===== src/rtl/ps2_host_tx.sv =====
// PS/2 host-to-device transmitter: clock inhibit, start request, 8 data + odd parity + stop, device ACK check.
// Optional device watchdog under PS2_TX_TIMEOUT_EN; send_cmd is ignored while busy and in the done/error pulse cycle.
module ps2_host_tx #(
   parameter int INHIBIT_CYCLES = 2500,
   parameter int TIMEOUT_CYCLES = 375000
) (
   input  logic       i_clock,
   input  logic       i_resetn,
   input  logic       i_send_cmd,
   input  logic [7:0] i_cmd_data,
   input  logic       i_ps2_clock_in,
   input  logic       i_ps2_data_in,
   output logic       o_ps2_clock_oe,
   output logic       o_ps2_data_oe,
   output logic       o_busy,
   output logic       o_done,
   output logic       o_error
);

   typedef enum logic [2:0] {
      S_IDLE, S_INHIBIT, S_REQ, S_SHIFT, S_ACK, S_WAIT_IDLE
   } state_t;

   localparam int               INH_W    = $clog2(INHIBIT_CYCLES + 1);
   localparam logic [INH_W-1:0] INH_LAST = INH_W'(INHIBIT_CYCLES - 1);

   state_t           r_state, w_state_nxt;
   logic [INH_W-1:0] r_cnt, w_cnt_nxt;
   logic [7:0]       r_cmd, w_cmd_nxt;
   logic             r_par, w_par_nxt;
   logic [3:0]       r_bit_cnt, w_bit_cnt_nxt;
   logic             r_clock_oe, w_clock_oe_nxt;
   logic             r_data_oe, w_data_oe_nxt;
   logic             r_done, w_done_nxt;
   logic             r_error, w_error_nxt;

   logic r_clk_s1, r_clk_s2, r_clk_d;
   logic r_dat_s1, r_dat_s2;
   logic w_fall;
   logic w_timeout;

   // Idle bus level is high, so synchronizers reset to 1 to avoid a false edge.
   always_ff @(posedge i_clock or negedge i_resetn) begin
      if (!i_resetn) begin
         r_clk_s1 <= 1'b1;
         r_clk_s2 <= 1'b1;
         r_clk_d  <= 1'b1;
         r_dat_s1 <= 1'b1;
         r_dat_s2 <= 1'b1;
      end else begin
         r_clk_s1 <= i_ps2_clock_in;
         r_clk_s2 <= r_clk_s1;
         r_clk_d  <= r_clk_s2;
         r_dat_s1 <= i_ps2_data_in;
         r_dat_s2 <= r_dat_s1;
      end
   end

   assign w_fall = r_clk_d & ~r_clk_s2;

`ifdef PS2_TX_TIMEOUT_EN
   localparam int              WD_W    = $clog2(TIMEOUT_CYCLES + 1);
   localparam logic [WD_W-1:0] WD_LAST = WD_W'(TIMEOUT_CYCLES - 1);

   logic [WD_W-1:0] r_wd;
   logic            w_wd_watch;

   assign w_wd_watch = (r_state == S_SHIFT) || (r_state == S_ACK) || (r_state == S_WAIT_IDLE);
   assign w_timeout  = w_wd_watch && !w_fall && (r_wd == WD_LAST);

   always_ff @(posedge i_clock or negedge i_resetn) begin
      if (!i_resetn)                 r_wd <= '0;
      else if (!w_wd_watch || w_fall) r_wd <= '0;
      else                           r_wd <= r_wd + 1'b1;
   end
`else
   assign w_timeout = 1'b0;
`endif

   always_ff @(posedge i_clock or negedge i_resetn) begin
      if (!i_resetn) begin
         r_state    <= S_IDLE;
         r_cnt      <= '0;
         r_cmd      <= '0;
         r_par      <= 1'b0;
         r_bit_cnt  <= '0;
         r_clock_oe <= 1'b0;
         r_data_oe  <= 1'b0;
         r_done     <= 1'b0;
         r_error    <= 1'b0;
      end else begin
         r_state    <= w_state_nxt;
         r_cnt      <= w_cnt_nxt;
         r_cmd      <= w_cmd_nxt;
         r_par      <= w_par_nxt;
         r_bit_cnt  <= w_bit_cnt_nxt;
         r_clock_oe <= w_clock_oe_nxt;
         r_data_oe  <= w_data_oe_nxt;
         r_done     <= w_done_nxt;
         r_error    <= w_error_nxt;
      end
   end

   always_comb begin
      w_state_nxt    = r_state;
      w_cnt_nxt      = r_cnt;
      w_cmd_nxt      = r_cmd;
      w_par_nxt      = r_par;
      w_bit_cnt_nxt  = r_bit_cnt;
      w_clock_oe_nxt = r_clock_oe;
      w_data_oe_nxt  = r_data_oe;
      w_done_nxt     = 1'b0;
      w_error_nxt    = 1'b0;
      case (r_state)
         S_IDLE: begin
            w_clock_oe_nxt = 1'b0;
            w_data_oe_nxt  = 1'b0;
            // The pulse cycle still counts as the tail of the previous frame.
            if (i_send_cmd && !r_done && !r_error) begin
               w_state_nxt    = S_INHIBIT;
               w_cmd_nxt      = i_cmd_data;
               w_par_nxt      = ~^i_cmd_data;
               w_bit_cnt_nxt  = '0;
               w_cnt_nxt      = '0;
               w_clock_oe_nxt = 1'b1;
            end
         end
         S_INHIBIT: begin
            if (r_cnt == INH_LAST) begin
               w_state_nxt   = S_REQ;
               w_data_oe_nxt = 1'b1;
            end else begin
               w_cnt_nxt = r_cnt + 1'b1;
            end
         end
         S_REQ: begin
            w_state_nxt    = S_SHIFT;
            w_clock_oe_nxt = 1'b0;
         end
         S_SHIFT: begin
            if (w_fall) begin
               w_bit_cnt_nxt = r_bit_cnt + 1'b1;
               if (r_bit_cnt < 4'd8) begin
                  w_data_oe_nxt = ~r_cmd[r_bit_cnt[2:0]];
               end else if (r_bit_cnt == 4'd8) begin
                  w_data_oe_nxt = ~r_par;
               end else begin
                  w_data_oe_nxt = 1'b0;
                  w_state_nxt   = S_ACK;
               end
            end
         end
         S_ACK: begin
            if (w_fall) begin
               if (!r_dat_s2) begin
                  w_state_nxt = S_WAIT_IDLE;
               end else begin
                  w_state_nxt = S_IDLE;
                  w_error_nxt = 1'b1;
               end
            end
         end
         S_WAIT_IDLE: begin
            if (r_clk_s2 && r_dat_s2) begin
               w_state_nxt = S_IDLE;
               w_done_nxt  = 1'b1;
            end
         end
         default: begin
            w_state_nxt    = S_IDLE;
            w_clock_oe_nxt = 1'b0;
            w_data_oe_nxt  = 1'b0;
         end
      endcase
      if (w_timeout) begin
         w_state_nxt    = S_IDLE;
         w_clock_oe_nxt = 1'b0;
         w_data_oe_nxt  = 1'b0;
         w_done_nxt     = 1'b0;
         w_error_nxt    = 1'b1;
      end
   end

   assign o_ps2_clock_oe = r_clock_oe;
   assign o_ps2_data_oe  = r_data_oe;
   assign o_busy         = (r_state != S_IDLE);
   assign o_done         = r_done;
   assign o_error        = r_error;

endmodule


===== config.mk =====
export PLATFORM = asap7
export DESIGN_NAME = ps2_host_tx
export DESIGN_NICKNAME = d
export VERILOG_FILES = /design/src/rtl/ps2_host_tx.sv
export SDC_FILE = /design/constraint.sdc
export NUM_CORES = 1
export LEC_CHECK = 0
export ABC_AREA = 1
export BUFFER_PORTS_ARGS = -buffer_cell BUFx2_ASAP7_75t_R
export CORE_MARGIN = 1
export CORE_UTILIZATION = 50
export CORNER = TC
export DETAILED_ROUTE_END_ITERATION = 8
export HOLD_SLACK_MARGIN = 3.0
export PLACE_DENSITY_LB_ADDON = 0.15
export SYNTH_ARGS = -nofsm -noshare
export SYNTH_HDL_FRONTEND = slang
export SYNTH_SLANG_ARGS = --single-unit

===== constraint.sdc =====
# times in ps, capacitances in fF
create_clock -name i_clock -period 290 [get_ports i_clock]
set_clock_uncertainty 5 [all_clocks]
set_input_delay 58 -clock i_clock [delete_from_list [all_inputs] [get_ports i_clock]]
set_output_delay 58 -clock i_clock [all_outputs]
set_load 1 [all_outputs]

* After elaboration in Yosys (flattened, before gate mapping) *
Cells that the tools add are included.

word-level totals
  register bits after elaboration = 37
  bits of input ports = 13
  output and inout bits = 5
  logic and storage cells = 84

operators by class
  add/subtract/negate cells = 2
  magnitude comparators = 2
  equality and inequality tests = 15
  muxes and demuxes = 29
  bitwise logic cells = 5
  reduce and logical (&&, ||, !) cells = 17

operators by type and width
  operator               count
  $mux 12                2
  $mux 3                 8
  $pmux 12 s2            1
  $pmux 3 s6             1
  $ne 2x2->1 const B     8
  $add 12x1->12 const B  1
  $eq 12x12->1 const B   1
  $mux 1                 11
  $reduce_and 3->1       3
  $mux 4                 2
  $pmux 4 s2             1
  $reduce_xnor 8->1      1
  $reduce_and 7->1       1
  $eq 3x2->1 const B     2
  $eq 3x3->1 const B     2
  $add 4x1->4 const B    1
  $eq 4x4->1 const B     1
  $lt 3x4->1 const B     1
  $lt 4x4->1 const B     1
  $not 1->1              4
  $reduce_bool 2->1      2
  $reduce_or 4->1        1
  $bmux 1 s3             1
  $eq 3x1->1 const B     1
  9 further kinds        12

* Logic depth before layout (Yosys ltp) *
Gate-level depths: netlist (run 1).

  depth after elaboration = 6
  gate-level depth with buffers = 9
  mapped depth without buffers = 9

* Worst setup path before layout (run 1) *
No wires, ideal clock.

  path type = register to register
  start point = register r_cnt[0]
  end point = register r_cnt[0]
  setup time = 19.0 ps
  data arrival time = 250.1 ps
  data required time = 266.0 ps
  path slack = 15.9 ps
  cell stages (with the launch flop) = 8
  buffers on the path = 0
  clock period less this slack = 274.1 ps
  cells stage by stage = DFFASRHQNx1 > NOR2x2 > AND3x4 > NAND2x2 > NAND2x2 > NAND2x2 > INVx5 > OA21x2

between the ends
  longest elaborated chain between the ends = 3
  elaborated cells on any way between the ends = 6
  classes of those cells = add/sub (1); eq/ne (2); mux (2); reduce/logical (1)

RTL lines
  element                                          RTL line  RTL
  from (decl)                                      28        logic [INH_W-1:0] r_cnt, w_cnt_nxt;
  from (signal assigned)                           93        r_cnt <= w_cnt_nxt;
  $add 12x1->12 or $eq 12x12->1 (tied branches)    133, 129
  $mux 12 or $ne 2x2->1 (tied branches)            --
  $pmux 12 s2 or $reduce_and 3->1 (tied branches)  --

Several ways; a longest one is shown, not always the timed one. The select of a mux whose other input is x is not followed.
A chain may end at the register's enable or synchronous reset.

* Worst setup path in the final report (run 1) *
  start point = register r_state[0]
  end point = output o_busy

between the ends
  longest elaborated chain between the ends = 1

RTL lines
  element                 RTL line  RTL
  from (decl)             27        state_t r_state, w_state_nxt;
  from (signal assigned)  92        r_state <= w_state_nxt;
  $reduce_bool 3->1       186       assign o_busy = (r_state != S_IDLE);
  to (decl)               15        output logic o_busy,

No other way between the ends.

==> metrics, run 1 <==
Avg Cell Area, Syn=0.146 µm²; Max Root-Sink Buffers=2; via count=2135; worst skew pair latency=54 ps; Ant. Diodes=0; unrepaired setup endpoints after global routing=no; GRT Resource Usage Total=0.0712; total power=736 µW; Post-synth ARST share=1.00; worst-path cell chain=AND3x1 -> INVx2 -> BUFx2; I/O pin count=18; drt pass-1 iters=3; Core Box Area=63.4 µm²; Synth top cells by count=DFFASRHQNx1, NOR2x1, INVx1, AO21x1, NAND2x1; Seq/Total Area, Yosys=0.420; Synth Instances=228; status=finished clean; critical path class=register to output port; # port buffers=17; ys flop type=DFFASRHQNx1; Antenna Nets Post-Route=0; area delta synth->final=18.7%; clk sinks=37; Post-Syn Area=33.4 µm²; setup TNS=0 ps; Peak VDD IR=4.73 mV; Yosys warning count=1; first-pass GRT wire length=937 µm; Slew headroom=0.475; share of Yosys cell area claimed by the top area cell type=0.420; Remaining DRCs=0; Die Y=10.2 µm; Pwr per Cell Area=18600 nW/µm²; max-capacitance violation count=0; crit path max fanout=6; die area=103 µm²; largest cells by area after synthesis=DFFASRHQNx1, NOR2x1, XOR2x2; routed len/inst=1.46 µm; DRT iter0 DRCs=26; min Tclk post-route=279 ps; CTS H-tree lvls=2; leak pwr=27.6 nW; Final Cycle Share=0.961; area leader, netlist=DFFASRHQNx1; Initial Utilization=0.526; via/cell ratio=5.95; most frequent cell after synthesis=DFFASRHQNx1; GRT overflow=0; Yosys reg bits=37; Worst setup EP type=output port; Worst Hold Class=input port to register; Final HPWL DP=414 µm; fmax=3.59 GHz; Final Max Tran Viols=0; die width=10.2 µm; Critical Path AT=216 ps; critical path startpoint category=register; share of cells above drive strength 1=0.306; clk slew on worst S/H paths=37 ps; final WL=525 µm; Fin. Hold Viols=0; Fillers=356; largest net degree at the start of global routing=38; Netlist cell types=28; total CTS buffers=5; RD Place Congestion=0.572; Row Count=29; final setup fails=0; Critical Path Max Stage Delay=87 ps; Clock Tree Root=BUFx2; vias in the first global route=2118; worst slew pin tran=168 ps; slowest stage cell, crit path=DFFASRHQNx1; Worst Path Required=227 ps; CTS tree=built; Final nets=313
## area by class of cell
| cell class | instances | area, µm² | share of cell area |
|---|---|---|---|
| clock buffers | 6 | 0.539 | 0.0136 |
| clock inverters | 2 | 0.160 | 0.00405 |
| inverters | 29 | 1.43 | 0.0361 |
| multi-input cells | 155 | 17.3 | 0.438 |
| flip-flops and latches | 37 | 14.0 | 0.354 |
| well taps | 58 | 1.69 | 0.0427 |
| tie cells | 37 | 1.62 | 0.0409 |
| repair buffers | 35 | 2.78 | 0.0703 |
## report_power, final
part	switching [mW]	internal, mW	total [mW]
registers	0.0455	0.181	0.227
clock network	0.0543	0.0322	0.0865
logic	0.239	0.184	0.423
## registers in the layout, indices dropped and copies added, names as in the netlist
register / flops
r_dat_s1: 1
r_clk_d: 1
r_clk_s2: 1
o_ps2_clock_oe: 1
r_clk_s1: 1
r_state: 3
r_cnt: 12
r_dat_s2: 1
o_done: 1
r_cmd: 8
o_error: 1
o_ps2_data_oe: 1
r_bit_cnt: 4
r_par: 1
## routing by layer
layer | up-vias | wire [µm] | track usage
M7 | - | 0 | 0
M6 | 0 | 0 | 0
M5 | 0 | 11 | 0.0168
M4 | 15 | 32 | 0.0210
M3 | 78 | 268 | 0.147
M2 | 1197 | 212 | 0.162
M1 | 845 | - | -
## critical path, delay by kind of cell (launching register included)
family                 cells  cell delay (ps)
flip-flops                 1               87
AND/OR/NAND/NOR            1               42
buffers and inverters      2               33
## what timing repair did
| action | CTS | global route |
|---|---|---|
| setup buffers | 0 | 0 |
| endpoints found under the hold margin | 2 | 0 |
| hold buffers | 2 | 0 |
| resized for setup | 0 | 0 |
## cell families (layout without fill, tap and decap cells)
kind of cell,Yosys count,after routing,synth area share
simple gates,81,81,0.253
compound gates,58,58,0.189
flops,37,37,0.420
buf+inv,35,72,0.0586
xor+xnor,16,16,0.0769
other cells,1,37,0.00131
## worst paths after layout
check | cells past startpoint | from | end | slack [ps]
min in group asynchronous | 1 | i_resetn | r_cmd[5] | 25
worst min-delay path | 2 | i_ps2_data_in | r_dat_s1 | 9
max in group asynchronous | 1 | i_resetn | r_clk_d | 181
worst max register to register | 8 | r_state[0] | r_state[0] | 18
worst min register to register | 1 | r_clk_s1 | r_clk_s2 | 40
worst max-delay path | 3 | r_state[0] | o_busy | 11
## stage by stage
| step | cells | hold slack, ps | utilization | cell area (µm²) | setup slack (ps) |
|---|---|---|---|---|---|
| after floorplan | 264 | 26.3 | - | 34.9 | 15.9 |
| after global routing | 359 | 4.58 | 0.624 | 39.6 | 3.69 |
| after global placement | 349 | 42.0 | 0.611 | 38.7 | 22.4 |
| after CTS | 359 | 7.71 | 0.624 | 39.6 | 11.3 |
| after detailed placement | 349 | 42.6 | 0.611 | 38.7 | 22.8 |
| final | 359 | 9.24 | 0.624 | 39.6 | 11.4 |
## layout by cell type, fill, tap and decap left out, types with 7 or more instances in the layout
| cell | n |
|---|---|
| BUFx2 | 24 |
| XOR2x2 | 11 |
| DFFASRHQNx1 | 37 |
| INVx1 | 23 |
| NAND3x1 | 7 |
| TIEHIx1 | 37 |
| NOR2x1 | 28 |
| OAI21x1 | 14 |
| BUFx3 | 16 |
| OAI22x1 | 8 |
| NAND2x1 | 15 |
| OA21x2 | 11 |
| AND3x1 | 11 |
| AO21x1 | 18 |
Note: power is estimated with default switching activity, not from simulation.
==> run 2, diff against run 1 <==
--- a/config.mk
+++ b/config.mk
@@ -5,14 +5,14 @@
 export SDC_FILE = /design/constraint.sdc
 export NUM_CORES = 1
 export LEC_CHECK = 0
-export ABC_AREA = 1
 export BUFFER_PORTS_ARGS = -buffer_cell BUFx2_ASAP7_75t_R
 export CORE_MARGIN = 1
-export CORE_UTILIZATION = 50
+export CORE_UTILIZATION = 35
 export CORNER = TC
 export DETAILED_ROUTE_END_ITERATION = 8
 export HOLD_SLACK_MARGIN = 3.0
 export PLACE_DENSITY_LB_ADDON = 0.15
+export SKIP_CTS_REPAIR_TIMING = 1
 export SYNTH_ARGS = -nofsm -noshare
 export SYNTH_HDL_FRONTEND = slang
 export SYNTH_SLANG_ARGS = --single-unit
==> run 2 against run 1 <==
- cell area down 0.99%
- flip-flop and latch count did not move
- worst setup slack lost 6.5 ps
- power fell by 8.8%
- register-to-register slack worse by 13 ps
- area after synthesis is 5.8% lower
- clock-buffer cell count is 1 higher
- critical endpoint is now r_cnt[11]
- hold slack improved by 3.2 ps
==> metrics, run 2 <==
cell depth of the worst hold path=2; max-capacitance violation count=0; DRT iter0 DRCs=39; routed len/inst=1.53 µm; Worst Hold Class=input port to register; first-pass GRT wire length=943 µm; Top reg by flops=r_cnt; total CTS buffers=5; sw frac=0.379; worst r2r dst=r_cnt[11]; Final HPWL DP=429 µm; clock share of power=0.119; Synth top cells by count=DFFASRHQNx1, INVx1, AO21x1, AND3x1, AND2x2; Clock Tree Root=BUFx2; Final nets=314; vias in the first global route=2000; Ant. Diodes=0; clk slew on worst S/H paths=33 ps; most frequent cells in the layout=DFFASRHQNx1, TIEHIx1, INVx1, BUFx2, BUFx3; Final Max Tran Viols=0; largest cells by area after synthesis=DFFASRHQNx1, AO21x1, XNOR2x2; RR Startpoint=r_cnt[1]; ys flop type=DFFASRHQNx1; Slew headroom=0.635; CTS tree=built; reg2reg setup slack=5 ps; worst skew pair latency=52 ps; final setup fails=0; Avg Cell Area, Syn=0.145 µm²; clk sinks=37; Sequential Power Share=0.310; Synth Instances=217; Die Y=11.5 µm; Yosys warning count=1; Remaining DRCs=0; Peak VDD IR=4.45 mV; Layout Cells excl Fill=369; critical path class=register to register; RD Place Congestion=0.537; Netlist cell types=36; Seq/Total Area, Yosys=0.446; Row Count=34; design area=39.2 µm²; Internal Power=417 µW; unrepaired setup endpoints after global routing=yes; via/cell ratio=5.89; Yosys reg bits=37; Min Hold Slack=12.4 ps; crit path max fanout=5; Post-Syn Area=31.4 µm²; I/O pin count=18; GRT overflow=0; worst-path cell chain=BUFx3 -> OR5x2 -> OR3x2 -> OR3x1 -> OR4x1 -> AND3x2; worst slew pin tran=117 ps; Top delay family on crit path=simple AND/OR/NAND/NOR gates; drt pass-1 iters=4; leak pwr=28.4 nW; Antenna Nets Post-Route=0; Max Root-Sink Buffers=2; share of Yosys cell area claimed by the top area cell type=0.446; Initial Utilization=0.362; fmax=3.51 GHz; Worst Path Required=334 ps; share of cells above drive strength 1=0.369; status=finished clean; Pwr per Cell Area=17100 nW/µm²; die area=132 µm²; Comb pwr share=0.572; CP bufs+invs=1; largest net degree at the start of global routing=25; max reg flops=12; Top Registers=r_cnt: 12 flops, r_cmd: 8 flops, r_bit_cnt: 4 flops; critical path startpoint category=register; Core Box Area=86.8 µm²; area leader, netlist=DFFASRHQNx1; most frequent cell after synthesis=DFFASRHQNx1; Critical Path Max Stage Delay=65 ps; Switch Pwr=254 µW; Worst setup EP type=register; cell total after placement=353; hold_sp=i_ps2_clock_in; Critical Path AT=329 ps; Final Cycle Share=0.983; DP Area=37.7 µm²; final WL=566 µm; # port buffers=17; hold endpoint=r_clk_s1; min Tclk post-route=285 ps; GRT Resource Usage Total=0.0552; Fin. Hold Viols=0; R2R cell count=6; Post-synth ARST share=1.00; CTS H-tree lvls=2; via count=2172; die width=11.5 µm; area delta synth->final=24.7%; slowest stage cell, crit path=DFFASRHQNx1
-- run 2: changes by cell type after synthesis, moves of 5 or more --
| cell | previous run | this run |
|---|---|---|
| OAI22x1 | 8 | 1 |
| AOI21x1 | 6 | 0 |
| OR2x2 | 0 | 8 |
| XOR2x2 | 11 | 0 |
| NOR2x1 | 28 | 10 |
| AND2x2 | 5 | 11 |
| OAI21x1 | 14 | 5 |
| INVx1 | 23 | 31 |
| NAND3x1 | 7 | 2 |
| NAND2x1 | 15 | 8 |
| OA21x2 | 11 | 5 |
-- run 2: through the flow --
| stage | TNS, ps | worst slack [ps] | total power, mW | util |
|---|---|---|---|---|
| finish | 0 | 4.83 | 0.671 | 0.452 |
| global route | -1.59 | -1.59 | 0.698 | 0.452 |
| CTS | -0.711 | -0.711 | 0.648 | 0.442 |
| detailed placement | 0 | 8.18 | 0.570 | 0.435 |
| global placement | 0 | 10.3 | 0.570 | 0.435 |
| floorplan | 0 | 1.77 | 0.495 | - |
-- run 2: cell families (layout without fill, tap and decap cells) --
logic type,count (synthesis),in the layout,share of synthesized area
xor gates and xnor gates,9,9,0.0459
DFF,37,37,0.446
and+or+nand+nor,81,81,0.245
other,1,37,0.00139
buffers and inverters,39,87,0.0691
AOI/OAI and AO/OA,50,50,0.192
-- run 2: power groups by stage --
stage,sequential (mW),combinational (mW),clock (mW)
floorplan,0.211,0.285,0
detailed placement,0.212,0.357,0
finish,0.208,0.383,0.0796
global placement,0.213,0.357,0
global route,0.211,0.402,0.0850
CTS,0.208,0.359,0.0813
-- run 2: worst max-delay path by stage --
| stage | end | startpoint | slack, ps | cells past startpoint |
|---|---|---|---|---|
| CTS | o_busy | r_state[0] | -0.7 | 4 |
| finish | r_cnt[11] | r_cnt[1] | 5 | 6 |
| global route | r_cnt[11] | r_cnt[1] | -2 | 6 |
| floorplan | r_cnt[11] | r_cnt[2] | 2 | 5 |
| global placement | r_cnt[11] | r_cnt[7] | 10 | 6 |
| detailed placement | r_cnt[11] | r_cnt[7] | 8 | 6 |
-- run 2: worst reg2reg max path, delay by kind of cell (launching register included) --
kind          cells  stage delay (ps)
buf+inv           1               24
flops             1               65
simple gates      5              188
-- run 2: layout make-up --
type	instances	area [µm²]
Timing Repair Buffer	49	4.36
Tap cell	68	1.98
Clock buffer	7	0.612
Tie cell	37	1.62
Inverter	31	1.37
Sequential cell	37	14.0
Fill cell	449	47.6
Multi-Input combinational cell	140	15.2
-- run 2: layer usage --
layer / up-vias / routed length, µm / global-route usage
M7: - / 0 / 0
M6: 0 / 0 / 0
M5: 0 / 10 / 0.0140
M4: 8 / 40 / 0.0204
M3: 86 / 258 / 0.0992
M2: 1203 / 257 / 0.138
M1: 875 / - / -
==> run 3, diff against run 2 <==
--- a/config.mk
+++ b/config.mk
@@ -12,6 +12,7 @@
 export DETAILED_ROUTE_END_ITERATION = 8
 export HOLD_SLACK_MARGIN = 3.0
 export PLACE_DENSITY_LB_ADDON = 0.15
+export RECOVER_POWER = 50
 export SKIP_CTS_REPAIR_TIMING = 1
 export SYNTH_ARGS = -nofsm -noshare
 export SYNTH_HDL_FRONTEND = slang
==> run 3 against run 2 <==
- die area unchanged
- sequential share of layout area about the same
- global-route usage unchanged
- clock-buffer cell count unchanged
- routed wire length decreased by 0.35%
- power about the same
- non-clock buffer count unchanged
- clock power about the same
- largest cell class unchanged
- first-iteration DRC count increased by 13%
- register-to-register slack about the same
==> metrics, run 3 (synthesized netlist as in run 2, its figures left out) <==
RR Startpoint=r_cnt[1]; RD Place Congestion=0.537; Final nets=314; GRT Resource Usage Total=0.0552; leak pwr=28.4 nW; M3 Use GR=0.0992; CTS H-tree lvls=2; Core Box Area=86.8 µm²; final WL=564 µm; M4 GRT Util=0.0204; Peak VDD IR=4.46 mV; Comb pwr share=0.572; status=finished clean; critical path class=register to register; Die Y=11.5 µm; fmax=3.50 GHz; Critical Path Max Stage Delay=65 ps; unrepaired setup endpoints after global routing=yes; Switch Pwr=254 µW; Slew headroom=0.637; worst skew pair latency=53 ps; Ant. Diodes=0; die width=11.5 µm; worst slew pin tran=116 ps; vias in the first global route=2000; DP Area=37.7 µm²; area delta synth->final=24.6%; slowest stage cell, crit path=DFFASRHQNx1; clk slew on worst S/H paths=33 ps; most frequent cells in the layout=DFFASRHQNx1, TIEHIx1, INVx1, BUFx2, BUFx3; min Tclk post-route=286 ps; crit path max fanout=5; clock share of power=0.118; critical path startpoint category=register; Worst Path Required=333 ps; Final Cycle Share=0.986; cell total after placement=353; Remaining DRCs=0; Fillers=450; Sequential Power Share=0.310; setup TNS=0 ps; first-pass GRT wire length=943 µm; Clock Tree Root=BUFx2; worst-path cell chain=BUFx3 -> OR5x2 -> OR3x2 -> OR3x1 -> OR4x1 -> AND3x2; final setup fails=0; Final Max Tran Viols=0; GRT overflow=0; Antenna Nets Post-Route=0; Top Registers=r_cnt: 12 flops, r_cmd: 8 flops, r_bit_cnt: 4 flops; # port buffers=17; hold_sp=i_ps2_clock_in; via count=2145; Max Root-Sink Buffers=2; Layout Cells excl Fill=369; Worst setup EP type=register; die area=132 µm²; max reg flops=12; Setup crit start=r_cnt[1]; clk sinks=37; Top delay family on crit path=simple AND/OR/NAND/NOR gates; max-capacitance violation count=0; Pwr per Cell Area=17100 nW/µm²; grt M2 use=0.138; Top reg by flops=r_cnt; I/O pin count=18; Final HPWL DP=429 µm; Top Usage Layer GRT=M2; via/cell ratio=5.81; DRT iter0 DRCs=44; sw frac=0.378; share of cells above drive strength 1=0.369; largest net degree at the start of global routing=25; Worst Hold Class=input port to register; Critical Path AT=329 ps; routed len/inst=1.53 µm; CP bufs+invs=1; Fin. Hold Viols=0; CTS tree=built; design area=39.2 µm²; Initial Utilization=0.362; Row Count=34; total CTS buffers=5; drt pass-1 iters=4; Internal Power=417 µW
==> run 3: cell count changes in the layout (fill, tap and decap cells not counted) <==
| cell | change |
|---|---|
| BUFx2 | +1 |
| BUFx3 | -1 |
==> run 3: final cells by class <==
cell class	count	area (µm²)	share of cell area
timing repair buffer	49	4.34	0.111
sequential	37	14.0	0.358
tap	68	1.98	0.0506
tie	37	1.62	0.0413
multi-input combinational	140	15.2	0.389
clock buffer	7	0.612	0.0156
inverter	31	1.37	0.0350
==> run 3: per-layer routing <==
layer / vias up / wire length [µm]
M1: 875 / -
M2: 1170 / 252
M3: 90 / 255
M4: 10 / 45
M5: 0 / 11
M6: 0 / 0
M7: - / 0
==> run 3: metrics by stage <==
stage | power (mW) | hold WS [ps] | util | setup slack (ps)
after global placement | 0.570 | 42.1 | 0.435 | 10.3
after global routing | 0.698 | 8.15 | 0.452 | -1.59
final | 0.671 | 12.4 | 0.452 | 4.18
after detailed placement | 0.570 | 42.3 | 0.435 | 8.18
after CTS | 0.648 | -5.42 | 0.442 | -0.711
after floorplan | 0.495 | 26.3 | - | 1.77
==> run 3: worst paths after layout <==
check / endpoint / slack [ps] / depth (start not counted)
setup / recovery: r_cnt[11] / 4 / 6
min in group asynchronous: r_cmd[4] / 14 / 1
max in group asynchronous: r_state[0] / 174 / 2
hold reg to reg: r_clk_s2 / 39 / 1
setup reg to reg: r_cnt[11] / 4 / 6
hold / removal: r_clk_s1 / 12 / 2
==> run 3: power by group through the flow <==
stage	Combinational [mW]	Sequential, mW	Clock [mW]
global route	0.402	0.211	0.0850
finish	0.383	0.208	0.0793
CTS	0.359	0.208	0.0813
global placement	0.357	0.213	0
floorplan	0.285	0.211	0
detailed placement	0.357	0.212	0
==> run 3: worst reg2reg max path, stage by stage (launching register included) <==
cell         delay (ps)
DFFASRHQNx1          65
BUFx3                24
OR5x2                51
OR3x2                44
OR3x1                35
OR4x1                39
AND3x2               19
